This run uses the ASAP7 PDK with modified .lib files. The gates' delay, capacitance and power values were changed, so the results differ from those of the original ASAP7. The other PDK files (.lef, .gds, wire RC) are unchanged.

[src/rtl/alu_arbiter.sv]
// alu_arbiter: round-robin two-requester sequencer for the shared ripple ALU.
// Optional build macro ALU_ARB_OPCHECK_EN: opcodes 4, 5 and 7 are answered
// with rsp_err=1 on the edge after accept, without being driven onto the ALU.
module alu_arbiter #(
    parameter int SETTLE_CYCLES = 16
) (
    input  logic        clk,
    input  logic        rst_n,
    input  logic        req0_valid,
    output logic        req0_ready,
    input  logic [31:0] req0_a,
    input  logic [31:0] req0_b,
    input  logic [2:0]  req0_op,
    input  logic        req1_valid,
    output logic        req1_ready,
    input  logic [31:0] req1_a,
    input  logic [31:0] req1_b,
    input  logic [2:0]  req1_op,
    output logic        rsp_valid,
    input  logic        rsp_ready,
    output logic        rsp_id,
    output logic [31:0] rsp_out,
    output logic        rsp_zero,
    output logic        rsp_over,
    output logic        rsp_err,
    output logic [31:0] alu_a,
    output logic [31:0] alu_b,
    output logic [2:0]  alu_op,
    input  logic [31:0] alu_out,
    input  logic        alu_zero,
    input  logic        alu_over,
    output logic        busy
);
    typedef enum logic [1:0] {IDLE, WAIT, RESP} state_t;
    state_t      state_q;
    logic [7:0]  cnt_q;
    logic        last_q;
    logic        gnt0, gnt1, acc;
    logic [31:0] a_d, b_d;
    logic [2:0]  op_d;
`ifdef ALU_ARB_OPCHECK_EN
    logic        err_q, rsp_err_q, illegal_d;
    assign rsp_err = rsp_err_q;
`else
    assign rsp_err = 1'b0;
`endif
    // grant favours the requester not served last when both are valid
    always_comb begin
        gnt0       = req0_valid & (~req1_valid | last_q);
        gnt1       = req1_valid & (~req0_valid | ~last_q);
        req0_ready = (state_q == IDLE) & gnt0 & rst_n;
        req1_ready = (state_q == IDLE) & gnt1 & rst_n;
        acc        = (req0_ready & req0_valid) | (req1_ready & req1_valid);
        a_d        = gnt1 ? req1_a : req0_a;
        b_d        = gnt1 ? req1_b : req0_b;
        op_d       = gnt1 ? req1_op : req0_op;
        busy       = state_q != IDLE;
`ifdef ALU_ARB_OPCHECK_EN
        illegal_d  = (op_d == 3'd4) | (op_d == 3'd5) | (op_d == 3'd7);
`endif
    end
    // sequencer: accept, wait for the ripple to settle, hold response until taken
    always_ff @(posedge clk) begin
        if (!rst_n) begin
            state_q   <= IDLE;
            cnt_q     <= 8'd0;
            last_q    <= 1'b1;
            alu_a     <= 32'd0;
            alu_b     <= 32'd0;
            alu_op    <= 3'd0;
            rsp_valid <= 1'b0;
            rsp_id    <= 1'b0;
            rsp_out   <= 32'd0;
            rsp_zero  <= 1'b0;
            rsp_over  <= 1'b0;
`ifdef ALU_ARB_OPCHECK_EN
            err_q     <= 1'b0;
            rsp_err_q <= 1'b0;
`endif
        end else begin
            case (state_q)
                IDLE: if (acc) begin
                    rsp_id  <= gnt1;
                    last_q  <= gnt1;
                    state_q <= WAIT;
`ifdef ALU_ARB_OPCHECK_EN
                    err_q   <= illegal_d;
                    cnt_q   <= illegal_d ? 8'd1 : 8'(SETTLE_CYCLES);
                    if (!illegal_d) begin
                        alu_a  <= a_d;
                        alu_b  <= b_d;
                        alu_op <= op_d;
                    end
`else
                    cnt_q   <= 8'(SETTLE_CYCLES);
                    alu_a   <= a_d;
                    alu_b   <= b_d;
                    alu_op  <= op_d;
`endif
                end
                WAIT: begin
                    cnt_q <= cnt_q - 8'd1;
                    if (cnt_q == 8'd1) begin
                        state_q   <= RESP;
                        rsp_valid <= 1'b1;
`ifdef ALU_ARB_OPCHECK_EN
                        rsp_out   <= err_q ? 32'd0 : alu_out;
                        rsp_zero  <= ~err_q & alu_zero;
                        rsp_over  <= ~err_q & alu_over;
                        rsp_err_q <= err_q;
`else
                        rsp_out   <= alu_out;
                        rsp_zero  <= alu_zero;
                        rsp_over  <= alu_over;
`endif
                    end
                end
                RESP: if (rsp_ready) begin
                    rsp_valid <= 1'b0;
                    state_q   <= IDLE;
                end
                default: state_q <= IDLE;
            endcase
        end
    end
endmodule

[config.mk]
export PLATFORM = asap7
export DESIGN_NAME = alu_arbiter
export DESIGN_NICKNAME = d
export VERILOG_FILES = /design/src/rtl/alu_arbiter.sv
export SDC_FILE = /design/constraint.sdc
export NUM_CORES = 1
export LEC_CHECK = 0
export ABC_AREA = 1
export BUFFER_PORTS_ARGS = -buffer_cell BUFx4_ASAP7_75t_R
export CORE_MARGIN = 1
export CORE_UTILIZATION = 55
export CORNER = TC
export CTS_CLUSTER_SIZE = 30
export DETAILED_ROUTE_END_ITERATION = 12
export HOLD_SLACK_MARGIN = 5.0
export MAX_ROUTING_LAYER = M5
export PLACE_DENSITY_LB_ADDON = 0.08
export SETUP_SLACK_MARGIN = 10.0
export SKIP_CTS_REPAIR_TIMING = 1
export SLEW_MARGIN = 20
export SYNTH_ARGS = -nofsm -noshare
export SYNTH_HDL_FRONTEND = slang
export SYNTH_SLANG_ARGS = --single-unit
export TC_NLDM_LIB_FILES = /design/modified/asap7sc7p5t_AO_RVT_TT_nldm_211120.lib /design/modified/asap7sc7p5t_INVBUF_RVT_TT_nldm_220122.lib /design/modified/asap7sc7p5t_OA_RVT_TT_nldm_211120.lib /design/modified/asap7sc7p5t_SIMPLE_RVT_TT_nldm_211120.lib /design/modified/asap7sc7p5t_SEQ_RVT_TT_nldm_220123.lib
export TNS_END_PERCENT = 20
[constraint.sdc]
# times in ps, capacitances in fF
create_clock -name clk -period 564 [get_ports clk]
set_input_delay 28.2 -clock clk [delete_from_list [all_inputs] [get_ports clk]]
set_output_delay 28.2 -clock clk [all_outputs]
set_load 5 [all_outputs]
[asap7_excerpts/config.mk]
# Excerpt of asap7/config.mk
# A value set with ?= is a default, which the design's own settings replace.
export DONT_USE_CELLS          = *x1p*_ASAP7* *xp*_ASAP7*
export DONT_USE_CELLS          += SDF* ICG*
export IO_PLACER_H             ?= M4
export IO_PLACER_V             ?= M5
export PLACE_DENSITY ?= 0.60
export MIN_ROUTING_LAYER       ?= M2
export MIN_CLK_ROUTING_LAYER   ?= M4
export MAX_ROUTING_LAYER       ?= M7
[asap7_excerpts/tech.lef]
# Excerpt of asap7/lef/asap7_tech_1x_201209.lef
LAYER M2
  TYPE ROUTING ;
  DIRECTION HORIZONTAL ;
  WIDTH 0.018 ;
  PITCH 0.045 0.036 ;
END M2
LAYER M3
  TYPE ROUTING ;
  DIRECTION VERTICAL ;
  PITCH 0.036 ;
  WIDTH 0.018 ;
END M3
LAYER M4
  TYPE ROUTING ;
  DIRECTION HORIZONTAL ;
  PITCH 0.048 ;
  WIDTH 0.024 ;
END M4
LAYER M5
  TYPE ROUTING ;
  DIRECTION VERTICAL ;
  PITCH 0.048 ;
  WIDTH 0.024 ;
END M5
LAYER M6
  TYPE ROUTING ;
  DIRECTION HORIZONTAL ;
  PITCH 0.064 ;
  WIDTH 0.032 ;
END M6
LAYER M7
  TYPE ROUTING ;
  DIRECTION VERTICAL ;
  PITCH 0.064 ;
  WIDTH 0.032 ;
  TYPE ROUTING ;
  DIRECTION VERTICAL ;
END M7
# Excerpt of asap7/lef/asap7sc7p5t_28_R_1x_220121a.lef
SITE asap7sc7p5t
  CLASS CORE ;
  SIZE 0.054 BY 0.270 ;
END asap7sc7p5t
[asap7_excerpts/setRC.tcl]
# Excerpt of asap7/setRC.tcl
# kohm/um and fF/um, for estimates until the routed wires are extracted.
set_layer_rc -layer M2 -resistance 4.62311E-02 -capacitance 1.84542E-01
set_layer_rc -layer M3 -resistance 3.63251E-02 -capacitance 1.53955E-01
set_layer_rc -layer M4 -resistance 2.03083E-02 -capacitance 1.89434E-01
set_layer_rc -layer M5 -resistance 1.93005E-02 -capacitance 1.71593E-01
set_layer_rc -layer M6 -resistance 1.18619E-02 -capacitance 1.76146E-01
set_layer_rc -layer M7 -resistance 1.25311E-02 -capacitance 1.47030E-01
set_wire_rc -signal -resistance 3.23151E-02 -capacitance 1.73323E-01
set_wire_rc -clock -resistance 5.13971E-02 -capacitance 1.44549E-01
[asap7_excerpts/modified/cells.lib]
/* Modified .lib (not the original ASAP7 values) */
/* Excerpt of the modified library that the flow read. It holds, for a selection of cell families,
   the type with the most total area after synthesis of the first run. Some cells of the worst setup
   path after synthesis of the first run are included. Some of that path's arcs have their delay
   table, with only the index points near the path's slews and loads. The other tables are samples,
   cut to their first index points. All files have the units and conditions of the first. Everything
   else is left out. */
/* /design/modified/asap7sc7p5t_AO_RVT_TT_nldm_211120.lib (modified) */
library (asap7sc7p5t_AO_RVT_TT_nldm_211120) {
  delay_model : table_lookup;
  capacitive_load_unit (1,ff);
  leakage_power_unit : "1pW";
  time_unit : "1ps";
  voltage_unit : "1V";
  nom_voltage : 0.7;
  lu_table_template (delay_template_7x7_x1) {
    variable_1 : input_net_transition;
    variable_2 : total_output_net_capacitance;
  }
  cell (AO21x1_ASAP7_75t_R) {
    area : 0.08748;
    leakage_power () {
      value : 248.733;
    }
    pin (Y) {
      direction : output;
      function : "(A1 * A2) + (B)";
      timing () {
        related_pin : "A1";
        timing_sense : positive_unate;
        timing_type : combinational;
        cell_rise (delay_template_7x7_x1) {
          index_1 ("5, 10");
          index_2 ("0.72, 1.44, 2.88");
          values ( \
            "15.1456, 18.1183, 23.5201", \
            "16.152, 19.1233, 24.52" \
          );
        }
      }
    }
    pin (A1) {
      direction : input;
      capacitance : 0.695031;
      rise_capacitance : 0.695031;
      fall_capacitance : 0.684349;
    }
    pin (A2) {
      direction : input;
      capacitance : 0.712525;
      rise_capacitance : 0.712525;
      fall_capacitance : 0.712012;
    }
    pin (B) {
      direction : input;
      capacitance : 0.713421;
      rise_capacitance : 0.705637;
      fall_capacitance : 0.713421;
    }
  }
}
/* /design/modified/asap7sc7p5t_INVBUF_RVT_TT_nldm_220122.lib (modified) */
library (asap7sc7p5t_INVBUF_RVT_TT_nldm_211120) {
  lu_table_template (delay_template_7x7_x1) {
    variable_1 : input_net_transition;
    variable_2 : total_output_net_capacitance;
  }
  power_lut_template (power_template_7x7_x1) {
    variable_1 : input_transition_time;
    variable_2 : total_output_net_capacitance;
  }
  cell (BUFx2_ASAP7_75t_R) {
    area : 0.0729;
    leakage_power () {
      value : 261.938;
    }
    pin (Y) {
      direction : output;
      function : "A";
    }
    pin (A) {
      direction : input;
      capacitance : 0.726619;
      rise_capacitance : 0.726619;
      fall_capacitance : 0.726553;
    }
  }
  cell (BUFx3_ASAP7_75t_R) {
    area : 0.08748;
    pin (Y) {
      direction : output;
      function : "A";
      timing () {
        related_pin : "A";
        timing_sense : positive_unate;
        timing_type : combinational;
        cell_fall (delay_template_7x7_x1) {
          index_1 ("5, 10");
          index_2 ("5.76, 11.52");
          values ( \
            "15.8378, 20.4928", \
            "17.0265, 21.6973" \
          );
        }
      }
    }
    pin (A) {
      direction : input;
      capacitance : 0.856242;
      rise_capacitance : 0.856242;
      fall_capacitance : 0.85621;
    }
  }
  cell (INVx1_ASAP7_75t_R) {
    area : 0.04374;
    leakage_power () {
      value : 78.7846;
    }
    pin (Y) {
      direction : output;
      function : "!A";
      internal_power () {
        related_pin : "A";
        rise_power (power_template_7x7_x1) {
          index_1 ("5, 10, 20");
          index_2 ("0.72, 1.44, 2.88");
          values ( \
            "0.117929, 0.121014, 0.123099", \
            "0.11275, 0.115661, 0.116552", \
            "0.110934, 0.112774, 0.116432" \
          );
        }
      }
    }
    pin (A) {
      direction : input;
      capacitance : 0.781109;
      rise_capacitance : 0.781109;
      fall_capacitance : 0.780755;
    }
  }
  cell (INVx3_ASAP7_75t_R) {
    area : 0.0729;
    pin (Y) {
      direction : output;
      function : "!A";
      timing () {
        related_pin : "A";
        timing_sense : negative_unate;
        timing_type : combinational;
        cell_fall (delay_template_7x7_x1) {
          index_1 ("10, 20, 40, 80, 160");
          index_2 ("2.88, 5.76");
          values ( \
            "7.17724, 9.8759", \
            "9.44951, 12.8745", \
            "12.489, 17.1915", \
            "16.4473, 22.9886", \
            "21.438, 30.4722" \
          );
        }
      }
    }
    pin (A) {
      direction : input;
      capacitance : 2.22624;
      rise_capacitance : 2.22483;
      fall_capacitance : 2.22624;
    }
  }
}
/* /design/modified/asap7sc7p5t_OA_RVT_TT_nldm_211120.lib (modified) */
library (asap7sc7p5t_OA_RVT_TT_nldm_211120) {
  lu_table_template (delay_template_7x7_x1) {
    variable_1 : input_net_transition;
    variable_2 : total_output_net_capacitance;
  }
  cell (OA211x2_ASAP7_75t_R) {
    area : 0.11664;
    leakage_power () {
      value : 339.074;
    }
    pin (Y) {
      direction : output;
      function : "(A1 * B * C) + (A2 * B * C)";
      timing () {
        related_pin : "A1";
        timing_sense : positive_unate;
        timing_type : combinational;
        cell_rise (delay_template_7x7_x1) {
          index_1 ("5, 10");
          index_2 ("1.44, 2.88");
          values ( \
            "12.7641, 14.7955", \
            "13.4478, 15.4816" \
          );
        }
      }
    }
    pin (A1) {
      direction : input;
      capacitance : 0.527139;
      rise_capacitance : 0.521773;
      fall_capacitance : 0.527139;
    }
    pin (A2) {
      direction : input;
      capacitance : 0.558261;
      rise_capacitance : 0.557983;
      fall_capacitance : 0.558261;
    }
    pin (B) {
      direction : input;
      capacitance : 0.425317;
      rise_capacitance : 0.425317;
      fall_capacitance : 0.418553;
    }
    pin (C) {
      direction : input;
      capacitance : 0.43681;
      rise_capacitance : 0.43681;
      fall_capacitance : 0.427524;
    }
  }
}
/* /design/modified/asap7sc7p5t_SIMPLE_RVT_TT_nldm_211120.lib (modified) */
library (asap7sc7p5t_SIMPLE_RVT_TT_nldm_211120) {
  lu_table_template (delay_template_7x7_x1) {
    variable_1 : input_net_transition;
    variable_2 : total_output_net_capacitance;
  }
  power_lut_template (power_template_7x7_x1) {
    variable_1 : input_transition_time;
    variable_2 : total_output_net_capacitance;
  }
  cell (AND2x2_ASAP7_75t_R) {
    area : 0.08748;
    leakage_power () {
      value : 311.555;
    }
    pin (Y) {
      direction : output;
      function : "(A * B)";
      timing () {
        related_pin : "B";
        timing_sense : positive_unate;
        timing_type : combinational;
        cell_fall (delay_template_7x7_x1) {
          index_1 ("10, 20, 40");
          index_2 ("1.44, 2.88, 5.76");
          values ( \
            "14.6955, 16.9047, 20.6642", \
            "17.3045, 19.4994, 23.2692", \
            "21.8911, 24.1622, 27.9204" \
          );
        }
      }
    }
    pin (A) {
      direction : input;
      capacitance : 0.628324;
      rise_capacitance : 0.628324;
      fall_capacitance : 0.611134;
    }
    pin (B) {
      direction : input;
      capacitance : 0.684219;
      rise_capacitance : 0.683832;
      fall_capacitance : 0.684219;
    }
  }
  cell (NAND2x1_ASAP7_75t_R) {
    area : 0.08748;
    leakage_power () {
      value : 106.746;
    }
    pin (Y) {
      direction : output;
      function : "(!A) + (!B)";
      timing () {
        related_pin : "A";
        timing_sense : negative_unate;
        timing_type : combinational;
        cell_rise (delay_template_7x7_x1) {
          index_1 ("5, 10");
          index_2 ("0.72, 1.44");
          values ( \
            "5.08478, 6.53724", \
            "5.92532, 7.42546" \
          );
        }
      }
      internal_power () {
        related_pin : "B";
        rise_power (power_template_7x7_x1) {
          index_1 ("5, 10");
          index_2 ("0.72, 1.44, 2.88");
          values ( \
            "0.238491, 0.247978, 0.255662", \
            "0.229108, 0.236541, 0.245139" \
          );
        }
      }
    }
    pin (A) {
      direction : input;
      capacitance : 1.20802;
      rise_capacitance : 1.20802;
      fall_capacitance : 1.16384;
    }
    pin (B) {
      direction : input;
      capacitance : 1.2082;
      rise_capacitance : 1.20639;
      fall_capacitance : 1.2082;
    }
  }
  cell (NOR2x1_ASAP7_75t_R) {
    area : 0.08748;
    leakage_power () {
      value : 144.431;
    }
    pin (Y) {
      direction : output;
      function : "(!A * !B)";
    }
    pin (A) {
      direction : input;
      capacitance : 1.26171;
      rise_capacitance : 1.21432;
      fall_capacitance : 1.26171;
    }
    pin (B) {
      direction : input;
      capacitance : 1.28165;
      rise_capacitance : 1.28165;
      fall_capacitance : 1.27853;
    }
  }
  cell (NOR2x2_ASAP7_75t_R) {
    area : 0.1458;
    pin (Y) {
      direction : output;
      function : "(!A * !B)";
      timing () {
        related_pin : "B";
        timing_sense : negative_unate;
        timing_type : combinational;
        cell_rise (delay_template_7x7_x1) {
          index_1 ("5, 10, 20");
          index_2 ("1.44, 2.88, 5.76, 11.52");
          values ( \
            "5.09099, 6.86293, 10.3772, 17.2461", \
            "6.03349, 7.85277, 11.3763, 18.2578", \
            "7.5812, 9.7661, 13.2905, 20.226" \
          );
        }
      }
    }
    pin (A) {
      direction : input;
      capacitance : 2.4328;
      rise_capacitance : 2.34693;
      fall_capacitance : 2.4328;
    }
    pin (B) {
      direction : input;
      capacitance : 2.58405;
      rise_capacitance : 2.58405;
      fall_capacitance : 2.57484;
    }
  }
  cell (OR3x1_ASAP7_75t_R) {
    area : 0.08748;
    leakage_power () {
      value : 166.949;
    }
    pin (Y) {
      direction : output;
      function : "(A) + (B) + (C)";
      timing () {
        related_pin : "C";
        timing_sense : positive_unate;
        timing_type : combinational;
        cell_fall (delay_template_7x7_x1) {
          index_1 ("5, 10, 20, 40");
          index_2 ("1.44, 2.88");
          values ( \
            "16.3986, 19.4882", \
            "16.9888, 20.0829", \
            "18.0722, 21.1535", \
            "20.0084, 23.111" \
          );
        }
      }
    }
    pin (A) {
      direction : input;
      capacitance : 0.609254;
      rise_capacitance : 0.609254;
      fall_capacitance : 0.607094;
    }
    pin (B) {
      direction : input;
      capacitance : 0.569654;
      rise_capacitance : 0.557995;
      fall_capacitance : 0.569654;
    }
    pin (C) {
      direction : input;
      capacitance : 0.569948;
      rise_capacitance : 0.557202;
      fall_capacitance : 0.569948;
    }
  }
  cell (TIELOx1_ASAP7_75t_R) {
    area : 0.04374;
    leakage_power () {
      value : 2.56616;
    }
    pin (L) {
      direction : output;
      function : "0";
    }
  }
}
/* /design/modified/asap7sc7p5t_SEQ_RVT_TT_nldm_220123.lib (modified) */
library (asap7sc7p5t_SEQ_RVT_TT_nldm_220123) {
  lu_table_template (delay_template_7x7) {
    variable_1 : input_net_transition;
    variable_2 : total_output_net_capacitance;
  }
  power_lut_template (passive_power_template_7x1) {
    variable_1 : input_transition_time;
  }
  cell (DFFHQNx1_ASAP7_75t_R) {
    area : 0.2916;
    leakage_power () {
      value : 337.713;
    }
    pin (QN) {
      direction : output;
      function : "IQN";
      timing () {
        related_pin : "CLK";
        timing_sense : non_unate;
        timing_type : rising_edge;
        cell_rise (delay_template_7x7) {
          index_1 ("5, 10, 20");
          index_2 ("2.88, 5.76, 11.52");
          values ( \
            "54.9193, 67.1623, 88.9062", \
            "56.5136, 68.7549, 90.4989", \
            "59.5117, 71.754, 93.4978" \
          );
        }
      }
    }
    pin (CLK) {
      direction : input;
      capacitance : 0.716851;
      rise_capacitance : 0.716445;
      fall_capacitance : 0.716851;
      internal_power () {
        when : "(!D * !QN)";
        fall_power (passive_power_template_7x1) {
          index_1 ("5, 10");
          values ( \
            "0.625482, 0.621741" \
          );
        }
      }
    }
    pin (D) {
      direction : input;
      capacitance : 0.843821;
      rise_capacitance : 0.843821;
      fall_capacitance : 0.839116;
    }
    ff (IQN,IQNN) {
      clocked_on : "CLK";
      next_state : "!D";
    }
  }
}
Results with the modified .lib:
* Word-level counts from Yosys, hierarchy flattened
Cells that the tools add are included.
** Word-level totals
- Register bits after elaboration :: 114
- Output and inout bits :: 107
** Operators by class
- Add/subtract/negate cells :: 1
- Equal/unequal tests :: 6
- Muxes and demuxes :: 12
- Bitwise gates (word level) :: 14
- Reduce and logical (&&, ||, !) cells :: 9
** Operator list (number)
- 32-bit 2-to-1 mux :: 2
- 8-bit case mux with 2 select lines :: 1
- 1-bit AND :: 8
- 8-bit by 1-bit equality test with 1-bit output, second input constant :: 1
- 8-bit 2-to-1 mux :: 1
- 8-bit by 1-bit subtractor with 8-bit output, second input constant :: 1
- 2-bit 2-to-1 mux :: 3
- 2-bit != test, second input constant :: 3
- 2-bit case mux with 3 select lines :: 1
- 2-bit AND reduction :: 3
- 3-bit AND reduction :: 2
- 2-bit nonzero test :: 3
- 3-bit 2-to-1 mux :: 1
- 1-bit NOT :: 3
- 1-bit OR :: 3
- 2-bit by 1-bit equality test with 1-bit output, second input constant :: 1
- 2-bit equality test, second input constant :: 1
- 2-bit logical NOT :: 1
- 1-bit 2-to-1 mux :: 2
- 1-bit case mux with 2 select lines :: 1

* Logic depth before layout (Yosys ltp)
Gate-level depths: netlist of the first run.
- Depth after elaboration :: 9
- Depth in mapped cells :: 9
- Gate-level depth less buffers :: 8

* Worst setup path before layout of the first run
No wires, ideal clock.
- Path kind :: reg2reg
- Start point :: reg state_q[1]
- End point :: reg rsp_out[18]
- Library setup time :: 11.4 ps
- Arrival :: 192.2 ps
- Required time :: 552.6 ps
- Path slack :: 360.4 ps
- Cell stages (with the launch flop) :: 9
- Path buffers :: 2
- Path through :: DFFHQNx1 -> INVx3 -> NOR2x2 -> INVx3 -> OR3x1 -> BUFx6f -> BUFx3 -> AND2x2 -> NOR2x2
** On the way
- Longest elaborated chain between the ends :: 2
** Ends and longest elaborated chain
- start: declaration :: RTL line 35 : state_t state_q;
- start signal: assignment :: RTL line 65 : state_q <= IDLE;
- start signal: assignment :: RTL line 85 : state_q <= WAIT;
- start signal: assignment :: RTL line 104 : state_q <= RESP;
- 2-bit by 1-bit equality test with 1-bit output :: RTL line 81 : case (state_q)
- 2-bit AND reduction (no line)
- end signal: assignment :: RTL line 112 : rsp_out <= alu_out;
- end: declaration :: RTL line 22 : output logic [31:0] rsp_out,
No other way between the ends.
A chain may end at the register's enable or synchronous reset.

* Worst setup path in the final report of the first run
- Start point :: reg last_q
- End point :: reg alu_a[24]
** On the way
- Longest elaborated chain between the ends :: 8
** Ends and longest elaborated chain
- start: declaration :: RTL line 37 : logic last_q;
- start signal: assignment :: RTL line 84 : last_q <= gnt1;
- 1-bit NOT :: RTL line 50 : gnt1 = req1_valid & (~req0_valid | ~last_q);
- 1-bit OR :: RTL line 50
- 1-bit AND :: RTL line 50
- 1-bit AND (2 in series) :: RTL line 52 : req1_ready = (state_q == IDLE) & gnt1 & rst_n;
- 1-bit AND :: RTL line 53 : acc = (req0_ready & req0_valid) | (req1_ready & req1_valid);
- 1-bit OR :: RTL line 53
- 2-bit AND reduction (no line)
- end signal: assignment :: RTL line 68 : alu_a <= 32'd0;
- end signal: assignment :: RTL line 96 : alu_a <= a_d;
- end: declaration :: RTL line 26 : output logic [31:0] alu_a,
Several ways; a longest one is shown, not always the timed one.

* The excerpt's cells in the synthesized netlist of the first run
** Cells by type
- DFFHQNx1 :: number 114, total area 33.242 um^2
- NAND2x1 :: number 150, total area 13.122 um^2
- INVx1 :: number 190, total area 8.311 um^2
- OA211x2 :: number 68, total area 7.932 um^2
- AND2x2 :: number 36, total area 3.149 um^2
- NOR2x1 :: number 32, total area 2.799 um^2
- BUFx2 :: number 34, total area 2.479 um^2
- NOR2x2 :: number 12, total area 1.750 um^2
- OR3x1 :: number 10, total area 0.875 um^2
- BUFx3 :: number 7, total area 0.612 um^2
- AO21x1 :: number 3, total area 0.262 um^2
- INVx3 :: number 2, total area 0.146 um^2
- TIELOx1 :: number 1, total area 0.044 um^2
- types not in the excerpt (12) :: number 136, total area 15.586 um^2
- all cells :: number 795, total area 90.309 um^2

* Slew, load and delay along the worst setup path after synthesis of the first run
No wires, ideal clock.
** Launch
- Path kind :: reg2reg
- Launch clock arrival :: 0.0 ps
** Arcs
- DFFHQNx1 :: timing arc CLK->QN, transitions rise->rise, input transition 0.0 ps, fanout 6, load 7.46 fF, cell delay 72.0 ps, output arrival 72.0 ps
- INVx3 :: timing arc A->Y, transitions rise->fall, input transition 68.8 ps, fanout 2, load 3.34 fF, cell delay 16.3 ps, output arrival 88.3 ps
- NOR2x2 :: timing arc B->Y, transitions fall->rise, input transition 18.7 ps, fanout 6, load 7.61 fF, cell delay 15.3 ps, output arrival 103.5 ps
- INVx3 :: timing arc A->Y, transitions rise->fall, input transition 26.2 ps, fanout 7, load 5.60 fF, cell delay 14.0 ps, output arrival 117.5 ps
- OR3x1 :: timing arc C->Y, transitions fall->fall, input transition 15.8 ps, fanout 1, load 1.64 fF, cell delay 18.0 ps, output arrival 135.6 ps
- BUFx6f :: timing arc A->Y, transitions fall->fall, input transition 9.4 ps, fanout 6, load 7.47 fF, cell delay 14.6 ps, output arrival 150.2 ps
- BUFx3 :: timing arc A->Y, transitions fall->fall, input transition 9.2 ps, fanout 10, load 8.22 fF, cell delay 18.8 ps, output arrival 169.0 ps
- AND2x2 :: timing arc B->Y, transitions fall->fall, input transition 16.0 ps, fanout 1, load 2.57 fF, cell delay 18.0 ps, output arrival 187.0 ps
- NOR2x2 :: timing arc B->Y, transitions fall->rise, input transition 9.8 ps, fanout 1, load 0.84 fF, cell delay 5.2 ps, output arrival 192.2 ps
** At the end point
- Arrival :: 192.2 ps
- Required time :: 552.6 ps
- Path slack :: 360.4 ps

Results with the modified .lib:
==> metrics.md, run 1 <==
| Metric | Value |
|---|---|
| R2R Path Start | `last_q` |
| Gr usage total | `13.9%` |
| Max Cap Viol | `0` |
| Die W | `around 15 µm` |
| Overall Power | `roughly 0.0012 W` |
| Crit Path Category | `reg2reg` |
| FF-to-FF path depth | `5` |
| RSZ-0062 raised after global routing | `false` |
| Min-delay worst type | `in2reg` |
| Worst Tran Pin Value | `344 ps` |
| Row cnt | `47` |
| Avg Synthesized Cell Area | `0.114 µm²` |
| TNS Setup | `0 ps` |
| Via density | `5.87` |
| Crit. End Element | `flip-flop` |
| Worst Hold Launch | `req0_a[4]` |
| Slew headroom | `-7.51%` |
| Fmax | `approximately 2.9 GHz` |
| Number of global-route vias before repair | `approximately 6,500` |
| Max clock buf depth | `2` |
| Ys async rst share | `0%` |
| Crit path DAT | `between 300 and 400 ps` |
| Critical Path Start Type | `flip-flop` |
| Violated checks | `max-slew violations` |
| Via count | `a little over 8,000` |
| Initial Util | `between 50% and 60%` |
| Gpl congestion | `about 0.60` |
| M4 WL | `about 340 µm` |
| Drt drc | `0` |
| Crit path cell chain | `OAI21x1, NOR2x2, OR2x6, NAND2x1, OA211x2` |
| Fin crit period | `~350 ps` |
| # diodes | `0` |
| Final setup fails | `0` |
| DRT Wirelength | `~2300 µm` |
| Port Buf Inserts | `between 200 and 300` |
| Seq/Total Area, Yosys | `a little under two fifths` |
| Area growth syn-to-layout | `53.6%` |
| Max stage delay cell, worst path | `OAI21x1` |
| DR WL/cell | `1.69 µm` |
| TritonCTS clock tree | `done` |
| Synth Flop Type | `DFFHQNx1` |
| Worst r2r dst | `alu_a[24]` |
| Clock skew | `4.89 ps` |
| Core box area | `about 160 µm²` |
| Synthesized instance count | `795` |
| Later-pin clock latency in the skew report | `64 ps` |
| Synth Net Count | `968` |
| Status | `complete, but fails checks` |
| Largest net degree at the start of global routing | `roughly 140` |
| Crit path required time | `between 600 and 700 ps` |
| Hold path cells | `5` |
| Reg2reg setup slack | `218 ps` |
| Detail Route M3 WL | `1120 µm` |
| Antenna-violating nets left | `0` |
| #FFs+latches synth | `114` |
| M2 WL | `735 µm` |
| Max Slew Vio Count | `49` |
| Peak supply drop | `about 0.0034 V` |
| Commonest non-fill, non-tap cells in the layout | `BUFx4 (279), BUFx2 (232), INVx1 (190), NAND2x1 (150), DFFHQNx1 (114)` |
| Total global routing overflow | `0` |
| Clock-pin slew on the worst setup and hold paths | `~12 ps` |
| Hold Path End | `alu_a[4]` |
| Top Ports | `between 200 and 300` |
| Number of CTS-inserted buffers | `17` |
| Leading cell type in the layout, fill and taps excluded | `BUFx4` |
| Fin. Hold Viols | `0` |
| Share of cells above drive strength 1 | `a little under three fifths` |
| Layout Nets | `about 1,400` |
| Cell Pwr Density | `approximately 8400 nW/µm²` |
| Detailed placer's ending HPWL | `about 1400 µm` |
| Yosys cell types | `25` |
| Clock sink count | `approximately 110` |
| Initial DRT Pass Iterations | `4` |
| Full die area | `219 µm²` |
| First-pass GRT wire length | `2950 µm` |
| H-tree levels | `4` |
| Final Cycle Share | `roughly 60%` |
| P_leak | `~240 nW` |
| Iter 0 DRT Violations | `220` |
| Max Used Layer | `M5` |
| Clk root buf | `BUFx4` |
| Largest stage delay on the critical path | `approximately 68 ps` |
| Biggest fanout along the worst timing path | `~140` |
| Post-synthesis instance area | `90.3 µm²` |
| Die height | `between 10 and 15 µm` |
| Hold_ws | `~0.83 ps` |
| Yosys Warn Count | `1` |
[synth_stat cells (2+ instances only)]
cell,count,share of area (%)
AND2x2,36,3.5
AO21x1,3,0.29
AOI21x1,2,0.26
BUFx12f,3,0.87
BUFx2,34,2.7
BUFx3,7,0.68
BUFx4f,5,0.65
BUFx6f,2,0.32
DFFHQNx1,114,37
INVx1,190,9.2
INVx3,2,0.16
NAND2x1,150,15
NAND3x1,2,0.36
NOR2x1,32,3.1
NOR2x2,12,1.9
OA211x2,68,8.8
OA21x2,70,7.9
OA31x2,2,0.48
OAI21x1,46,5.9
OR3x1,10,0.97
[where the power goes]
part | switching [W] | leakage, nW | internal (W)
Sequential | 0.0000282 | 37.4 | 0.000348
Clock | 0.000154 | 12.5 | 0.000159
Combinational | 0.000261 | 191 | 0.000221
Total | 0.000444 | 241 | 0.000728
[critical path, delay by kind of cell, from the launching register on]
kind	cells	cell delay, ps
AOI/OAI and AO/OA	2	83
and+or+nand+nor	3	79
DFF	1	60
[worst max-delay path by stage]
stage / from / end / slack (ps)
floorplan: state_q[1] / rsp_out[18] / 360
global placement: rst_n / alu_a[31] / 280
detailed placement: rst_n / alu_a[30] / 279
CTS: last_q / req1_ready / 276
global route: last_q / alu_a[28] / 240
finish: last_q / alu_a[24] / 218
[sequential cells by signal, summed over array words and instances (netlist names)]
| register | flops |
|---|---|
| rsp_over | 1 |
| alu_a | 32 |
| alu_op | 3 |
| cnt_q | 8 |
| state_q | 2 |
| rsp_id | 1 |
| rsp_valid | 1 |
| alu_b | 32 |
| last_q | 1 |
| rsp_zero | 1 |
| rsp_out | 32 |
[metal layers]
metal / vias up / GRT usage (%)
M1: 3388 / -
M2: 4034 / 22.2
M3: 546 / 18.0
M4: 153 / 7.83
M5: 0 / 5.49
M6: 0 / -
M7: - / -
[cells by family (layout without fill, tap and decap cells)]
| group | Yosys count | count (layout) | share of synthesized area (%) |
|---|---|---|---|
| compound gates | 191 | 191 | 23.7 |
| buf+inv | 244 | 738 | 14.7 |
| simple gates | 245 | 245 | 24.8 |
| other cells | 1 | 1 | 0.0484 |
| flops | 114 | 114 | 36.8 |
[area by class of cell]
cell class                 count  area, µm²
tap                           94       2.74
clock buffer                  19       3.60
fill                         651       23.0
sequential                   114       33.2
tie                            1     0.0437
clock inverter                13       1.22
timing repair buffer         513       45.6
multi-input combinational    436       43.8
inverter                     193       8.51
[metrics by stage]
step           util [%]  worst slack [ps]  cell area, µm²  instances
6_report           85.8               218             139       1383
5_1_grt            85.8               240             139       1383
4_1_cts            75.3               276             122       1151
3_5_place_dp       72.3               279             117       1119
3_3_place_gp       72.3               280             117       1119
2_1_floorplan         -               360            90.3        795
Power figures use the tool's default switching activity.
==> inputs of run 2 (changes only) <==
- CORE_UTILIZATION: 55 -> 51
- clock period: 564 -> 360 ps (I/O delays scaled with it)
Results with the modified .lib:
==> metrics.md, run 2 (same netlist as run 1, synthesis figures left out) <==
| Metric | Value |
|---|---|
| M4 WL | `311 µm (was 335 µm)` |
| Max clock buf depth | `2 (unchanged)` |
| Biggest fanout along the worst timing path | `58 (was 138)` |
| Die W | `15.3 µm (was 14.8 µm)` |
| Final setup fails | `0 (unchanged)` |
| Top Ports | `280 (unchanged)` |
| Clock-pin slew on the worst setup and hold paths | `12 ps (about the same)` |
| Number of CTS-inserted buffers | `17 (unchanged)` |
| Core box area | `171 µm² (was 162 µm²)` |
| Max Used Layer | `M5 (unchanged)` |
| Crit path required time | `412 ps (was 614 ps)` |
| Hold_ws | `-9.93 ps (was 0.825 ps)` |
| Crit path cell chain | `INVx3, NOR2x2, INVx3, OR3x1, BUFx10, AND2x2, NOR2x1, BUFx2 (was OAI21x1, NOR2x2, OR2x6, NAND2x1, OA211x2)` |
| Gpl congestion | `0.595 (was 0.601)` |
| Clock skew | `5.49 ps (was 4.89 ps)` |
| Crit path DAT | `323 ps (was 396 ps)` |
| Commonest non-fill, non-tap cells in the layout | `BUFx4 (279), BUFx2 (232), INVx1 (190), NAND2x1 (150), DFFHQNx1 (114) (unchanged)` |
| Critical Path Start Type | `flip-flop (unchanged)` |
| Total global routing overflow | `0 (unchanged)` |
| Crit Path Category | `reg2reg (unchanged)` |
| Initial Util | `52.7% (was 55.8%)` |
| Layout Cells excl Fill | `1,383 (unchanged)` |
| Port Buf Inserts | `278 (unchanged)` |
| TritonCTS clock tree | `done (unchanged)` |
| Max Slew Vio Count | `0 (was 49)` |
| Fin. Hold Viols | `47 (was 0)` |
| Die height | `15.3 µm (was 14.8 µm)` |
| Full die area | `234 µm² (was 219 µm²)` |
| Number of global-route vias before repair | `6,589 (was 6,483)` |
| Largest net degree at the start of global routing | `139 (unchanged)` |
| Peak supply drop | `0.00417 V (was 0.00342 V)` |
| RSZ-0062 raised after global routing | `false (unchanged)` |
| Min-delay worst type | `in2reg (unchanged)` |
| Leading cell type in the layout, fill and taps excluded | `BUFx4 (unchanged)` |
| Clock sink count | `114 (unchanged)` |
| Iter 0 DRT Violations | `169 (was 220)` |
| Layout Nets | `1,451 (was 1,449)` |
| Fmax | `3.69 GHz (was 2.89 GHz)` |
| TNS Setup | `0 ps (unchanged)` |
| Status | `complete, but fails checks (unchanged)` |
| Via density | `5.78 (was 5.87)` |
| Post-layout util | `81.1% (was 85.8%)` |
| # diodes | `0 (unchanged)` |
| Crit path top cell by count | `INVx3` |
| Later-pin clock latency in the skew report | `64 ps (about the same)` |
| Largest stage delay on the critical path | `78 ps (was 68 ps)` |
| DR WL/cell | `1.68 µm (was 1.69 µm)` |
| Share of cells above drive strength 1 | `57.1% (was 57.2%)` |
| Area growth syn-to-layout | `54.1% (was 53.6%)` |
| Max stage delay cell, worst path | `DFFHQNx1 (was OAI21x1)` |
| Clk root buf | `BUFx4 (unchanged)` |
| Detailed placer's ending HPWL | `1480 µm (was 1430 µm)` |
| Gr usage total | `13.4% (was 13.9%)` |
| Antenna-violating nets left | `0 (unchanged)` |
| Via count | `7,996 (was 8,121)` |
| Cell Pwr Density | `13,100 nW/µm² (was 8450 nW/µm²)` |
| DRT Wirelength | `2320 µm (was 2340 µm)` |
| H-tree levels | `4 (unchanged)` |
| Row cnt | `48 (was 47)` |
| Final Cycle Share | `75.3% (was 61.3%)` |
| Max Cap Viol | `0 (unchanged)` |
| Detail Route M3 WL | `1080 µm (was 1120 µm)` |
| Top Registers | `alu_a x32, alu_b x32, rsp_out x32 (unchanged)` |
| M2 WL | `760 µm (was 735 µm)` |
| Worst Tran Pin Value | `237 ps (was 344 ps)` |
| Drt drc | `0 (unchanged)` |
| Dpl cells | `1,123 (was 1,119)` |
| Placed cell area | `117 µm² (about the same)` |
| Initial DRT Pass Iterations | `4 (unchanged)` |
| First-pass GRT wire length | `3050 µm (was 2950 µm)` |
| Violated checks | `negative hold slack (was max-slew violations)` |
| Slew headroom | `26.1% (was -7.51%)` |
| Final instance area | `139 µm² (about the same)` |
| P_leak | `249 nW (was 241 nW)` |
| Fin crit period | `271 ps (was 346 ps)` |
| Crit. End Element | `flip-flop (unchanged)` |
-- run 2: critical path, delay by kind of cell (launching register included) --
family | cells | cell delay, ps
and+or+nand+nor | 4 | 85
buffers and inverters | 4 | 78
DFF | 1 | 78
-- run 2: metrics by stage --
| step | power (W) | hold slack (ps) | worst slack [ps] |
|---|---|---|---|
| finish | 0.00182 | -9.93 | 88.9 |
| global route | 0.00187 | -11.7 | 79.2 |
| CTS | 0.00174 | -30.7 | 110 |
| detailed placement | 0.00128 | 36.7 | 112 |
| global placement | 0.00127 | 36.5 | 116 |
| floorplan | 0.00109 | 19.4 | 156 |
-- run 2: final timing paths --
path	start	to	slack (ps)	cells after the start
worst min register to register	rsp_valid	rsp_valid	54	3
worst min-delay path	req0_a[0]	alu_a[0]	-10	5
worst max-delay path	state_q[1]	rsp_out[7]	89	8
worst max register to register	state_q[1]	rsp_out[7]	89	8
-- run 2: power breakdown --
part           leakage, nW  internal [W]  total, W  switching [W]
sequential            37.4      0.000546  0.000590      0.0000440
clock                 11.8      0.000257  0.000465       0.000209
combinational          200      0.000353  0.000764       0.000411
total                  249       0.00116   0.00182       0.000663
-- run 2: cell type report --
cell class	count	area, µm²
Clock inverter	5	0.423
Fill cell	811	32.3
Tap cell	96	2.80
Timing Repair Buffer	515	46.3
Sequential cell	114	33.2
Inverter	193	8.51
Clock buffer	23	4.02
Multi-Input combinational cell	436	43.8
Tie cell	1	0.0437
-- run 2: metal layers --
layer  up-vias  GRT usage [%]
M1        3388              -
M2        3960           21.5
M3         474           17.4
M4         174           6.35
M5           0           5.94
M6           0              -
M7           -              -
==> inputs of run 3 (changes only) <==
- CORE_UTILIZATION: 51 -> 46
- clock period: 360 -> 222 ps (I/O delays scaled with it)
Results with the modified .lib:
==> metrics.md, run 3 (same netlist as run 1, synthesis figures left out) <==
| Metric | Value |
|---|---|
| H-tree levels | `4 (unchanged)` |
| Slew headroom | `34.8% (was 26.1%)` |
| FILL cells | `1,001 (was 811)` |
| Layout Nets | `1,469 (was 1,451)` |
| Max clock buf depth | `2 (unchanged)` |
| TNS Setup | `0 ps (unchanged)` |
| Final Cycle Share | `93.3% (was 75.3%)` |
| Share of cells above drive strength 1 | `57.9% (was 57.1%)` |
| R2R Path Start | `state_q[1] (unchanged)` |
| FF-to-FF path depth | `8 (unchanged)` |
| RSZ-0062 raised after global routing | `true (was false)` |
| Critical Path Start Type | `flip-flop (unchanged)` |
| Hold path cells | `5 (unchanged)` |
| Via count | `8,033 (was 7,996)` |
| Later-pin clock latency in the skew report | `64 ps (about the same)` |
| P_leak | `251 nW (was 249 nW)` |
| CP Launch Point | `state_q[1] (unchanged)` |
| Biggest fanout along the worst timing path | `56 (was 58)` |
| Top Ports | `280 (unchanged)` |
| Crit Path Category | `reg2reg (unchanged)` |
| Logic pwr share | `41.9% (was 42.0%)` |
| Fin. Hold Viols | `96 (was 47)` |
| Drt drc | `0 (unchanged)` |
| Top Registers | `alu_a x32, alu_b x32, rsp_out x32 (unchanged)` |
| Multi-input gate area | `43.9 µm² (was 43.8 µm²)` |
| Max Cap Viol | `0 (unchanged)` |
| Max stage delay cell, worst path | `DFFHQNx1 (unchanged)` |
| Die height | `16.0 µm (was 15.3 µm)` |
| Status | `complete, but fails checks (unchanged)` |
| Sw Pwr | `0.00112 W (was 0.000663 W)` |
| Reg2reg setup slack | `15 ps (was 89 ps)` |
| Part of the power in registers | `31.8% (was 32.4%)` |
| Clock share of power | `26.3% (was 25.6%)` |
| Fin crit period | `207 ps (was 271 ps)` |
| Full die area | `256 µm² (was 234 µm²)` |
| Fmax | `4.83 GHz (was 3.69 GHz)` |
| Peak supply drop | `0.00638 V (was 0.00417 V)` |
| Worst Hold Launch | `req0_a[18] (was req0_a[0])` |
| Largest stage delay on the critical path | `47 ps (was 78 ps)` |
| Violated checks | `negative hold slack (unchanged)` |
| Worst Tran Pin Value | `209 ps (was 237 ps)` |
| Register area | `33.2 µm² (unchanged)` |
| DRT Wirelength | `2200 µm (was 2320 µm)` |
| Initial Util | `47.1% (was 52.7%)` |
| Leading cell type in the layout, fill and taps excluded | `BUFx4 (unchanged)` |
| Port Buf Inserts | `278 (unchanged)` |
| Via density | `5.70 (was 5.78)` |
| Final setup fails | `0 (unchanged)` |
| Largest net degree at the start of global routing | `114 (was 139)` |
| First-pass GRT wire length | `3120 µm (was 3050 µm)` |
| Clock-pin slew on the worst setup and hold paths | `13 ps (was 12 ps)` |
| Number of CTS-inserted buffers | `17 (unchanged)` |
| Max Slew Vio Count | `0 (unchanged)` |
| Crit. End Element | `flip-flop (unchanged)` |
| Iter 0 DRT Violations | `152 (was 169)` |
| Initial DRT Pass Iterations | `4 (unchanged)` |
| Crit path required time | `273 ps (was 412 ps)` |
| Worst r2r dst | `rsp_out[30] (was rsp_out[7])` |
| Buf/Inv on CP | `4 (unchanged)` |
| Hold Path End | `alu_a[18] (was alu_a[0])` |
| Internal power | `0.00186 W (was 0.00116 W)` |
| Crit path DAT | `259 ps (was 323 ps)` |
| DR WL/cell | `1.56 µm (was 1.68 µm)` |
| Commonest non-fill, non-tap cells in the layout | `BUFx4 (279), BUFx2 (237), INVx1 (190), NAND2x1 (150), DFFHQNx1 (114) (was BUFx4 (279), BUFx2 (232), INVx1 (190), NAND2x1 (150), DFFHQNx1 (114))` |
| Clock sink count | `114 (unchanged)` |
| Crit path cell chain | `BUFx3, INVx3, NOR2x2, INVx4, OR3x1, BUFx12, AND2x2, NOR2x1 (was INVx3, NOR2x2, INVx3, OR3x1, BUFx10, AND2x2, NOR2x1, BUFx2)` |
| Post-layout util | `73.8% (was 81.1%)` |
| Core box area | `192 µm² (was 171 µm²)` |
| TritonCTS clock tree | `done (unchanged)` |
| Clk root buf | `BUFx4 (unchanged)` |
| Die W | `16.0 µm (was 15.3 µm)` |
| Detailed placer's ending HPWL | `1510 µm (was 1480 µm)` |
| Gr usage total | `12.2% (was 13.4%)` |
| Hold_ws | `-16.9 ps (was -9.93 ps)` |
| Cell Pwr Density | `21,000 nW/µm² (was 13,100 nW/µm²)` |
| Min-delay worst type | `in2reg (unchanged)` |
| Number of global-route vias before repair | `6,439 (was 6,589)` |
| Row cnt | `51 (was 48)` |
| # diodes | `0 (unchanged)` |
| Total global routing overflow | `0 (unchanged)` |
| Antenna-violating nets left | `0 (unchanged)` |
| Gpl congestion | `0.578 (was 0.595)` |
| CP top delay family | `buffers and inverters (was simple AND/OR/NAND/NOR gates)` |
| Switching portion of total power | `37.6% (was 36.5%)` |
| Clock skew | `5.26 ps (was 5.49 ps)` |
| Area growth syn-to-layout | `56.7% (was 54.1%)` |
## run 3: changes by cell type in the layout (fill, tap and decap cells not counted), moves of 3 or more
| cell | previous run | this run |
|---|---|---|
| BUFx4f | 5 | 1 |
| INVx6 | 0 | 3 |
| INVx5 | 0 | 4 |
| BUFx3 | 3 | 8 |
| BUFx2 | 232 | 237 |
| BUFx6f | 0 | 7 |
## run 3: how the worst max path moves through the flow
stage	end	slack, ps	depth (start not counted)
2_1_floorplan	rsp_out[18]	18	8
3_3_place_gp	rsp_out[11]	26	8
3_5_place_dp	rsp_out[12]	22	8
4_1_cts	req0_ready	16	4
5_1_grt	rsp_out[25]	7	8
6_report	rsp_out[30]	15	8
## run 3: layout make-up
| cell class | instances | area share (%) |
|---|---|---|
| clock buffers | 18 | 2.46 |
| clock inverters | 13 | 0.886 |
| inverters | 193 | 6.03 |
| multi-input cells | 436 | 31.0 |
| flip-flops and latches | 114 | 23.5 |
| well taps | 102 | 2.10 |
| tie cells | 1 | 0.0309 |
| repair buffers | 533 | 34.0 |
## run 3: metrics by stage
stage	hold WS (ps)	instances	instance area (µm²)	setup WS [ps]	total power (W)
final	-16.9	1410	142	14.8	0.00298
after global routing	-20.6	1410	142	6.66	0.00307
after CTS	-39.3	1173	124	15.8	0.00287
after detailed placement	29.9	1142	119	22.2	0.00210
after global placement	29.6	1142	119	25.6	0.00209
after floorplan	12.5	795	90.3	18.4	0.00177
## run 3: tightest hold or removal path, cell delays in order
cell,delay [ps]
BUFx4,16
NAND2x1,5
OA21x2,8
NAND2x1,3
OA211x2,15
## run 3: power by group through the flow
stage          clock [W]  sequential [W]  combinational, W
5_1_grt         0.000817        0.000952           0.00130
6_report        0.000784        0.000947           0.00125
2_1_floorplan          0        0.000966          0.000807
4_1_cts         0.000792        0.000947           0.00113
3_5_place_dp           0        0.000964           0.00113
3_3_place_gp           0        0.000964           0.00113
## run 3: metal layers
layer	vias to the layer above	track usage, %	routed length, µm	share of wire [%]
M6	0	-	0	0
M2	3979	20.4	804	36
M1	3427	-	-	-
M3	479	16.0	999	45
M5	0	4.49	128	5.8
M7	-	-	0	0
M4	148	5.64	271	12
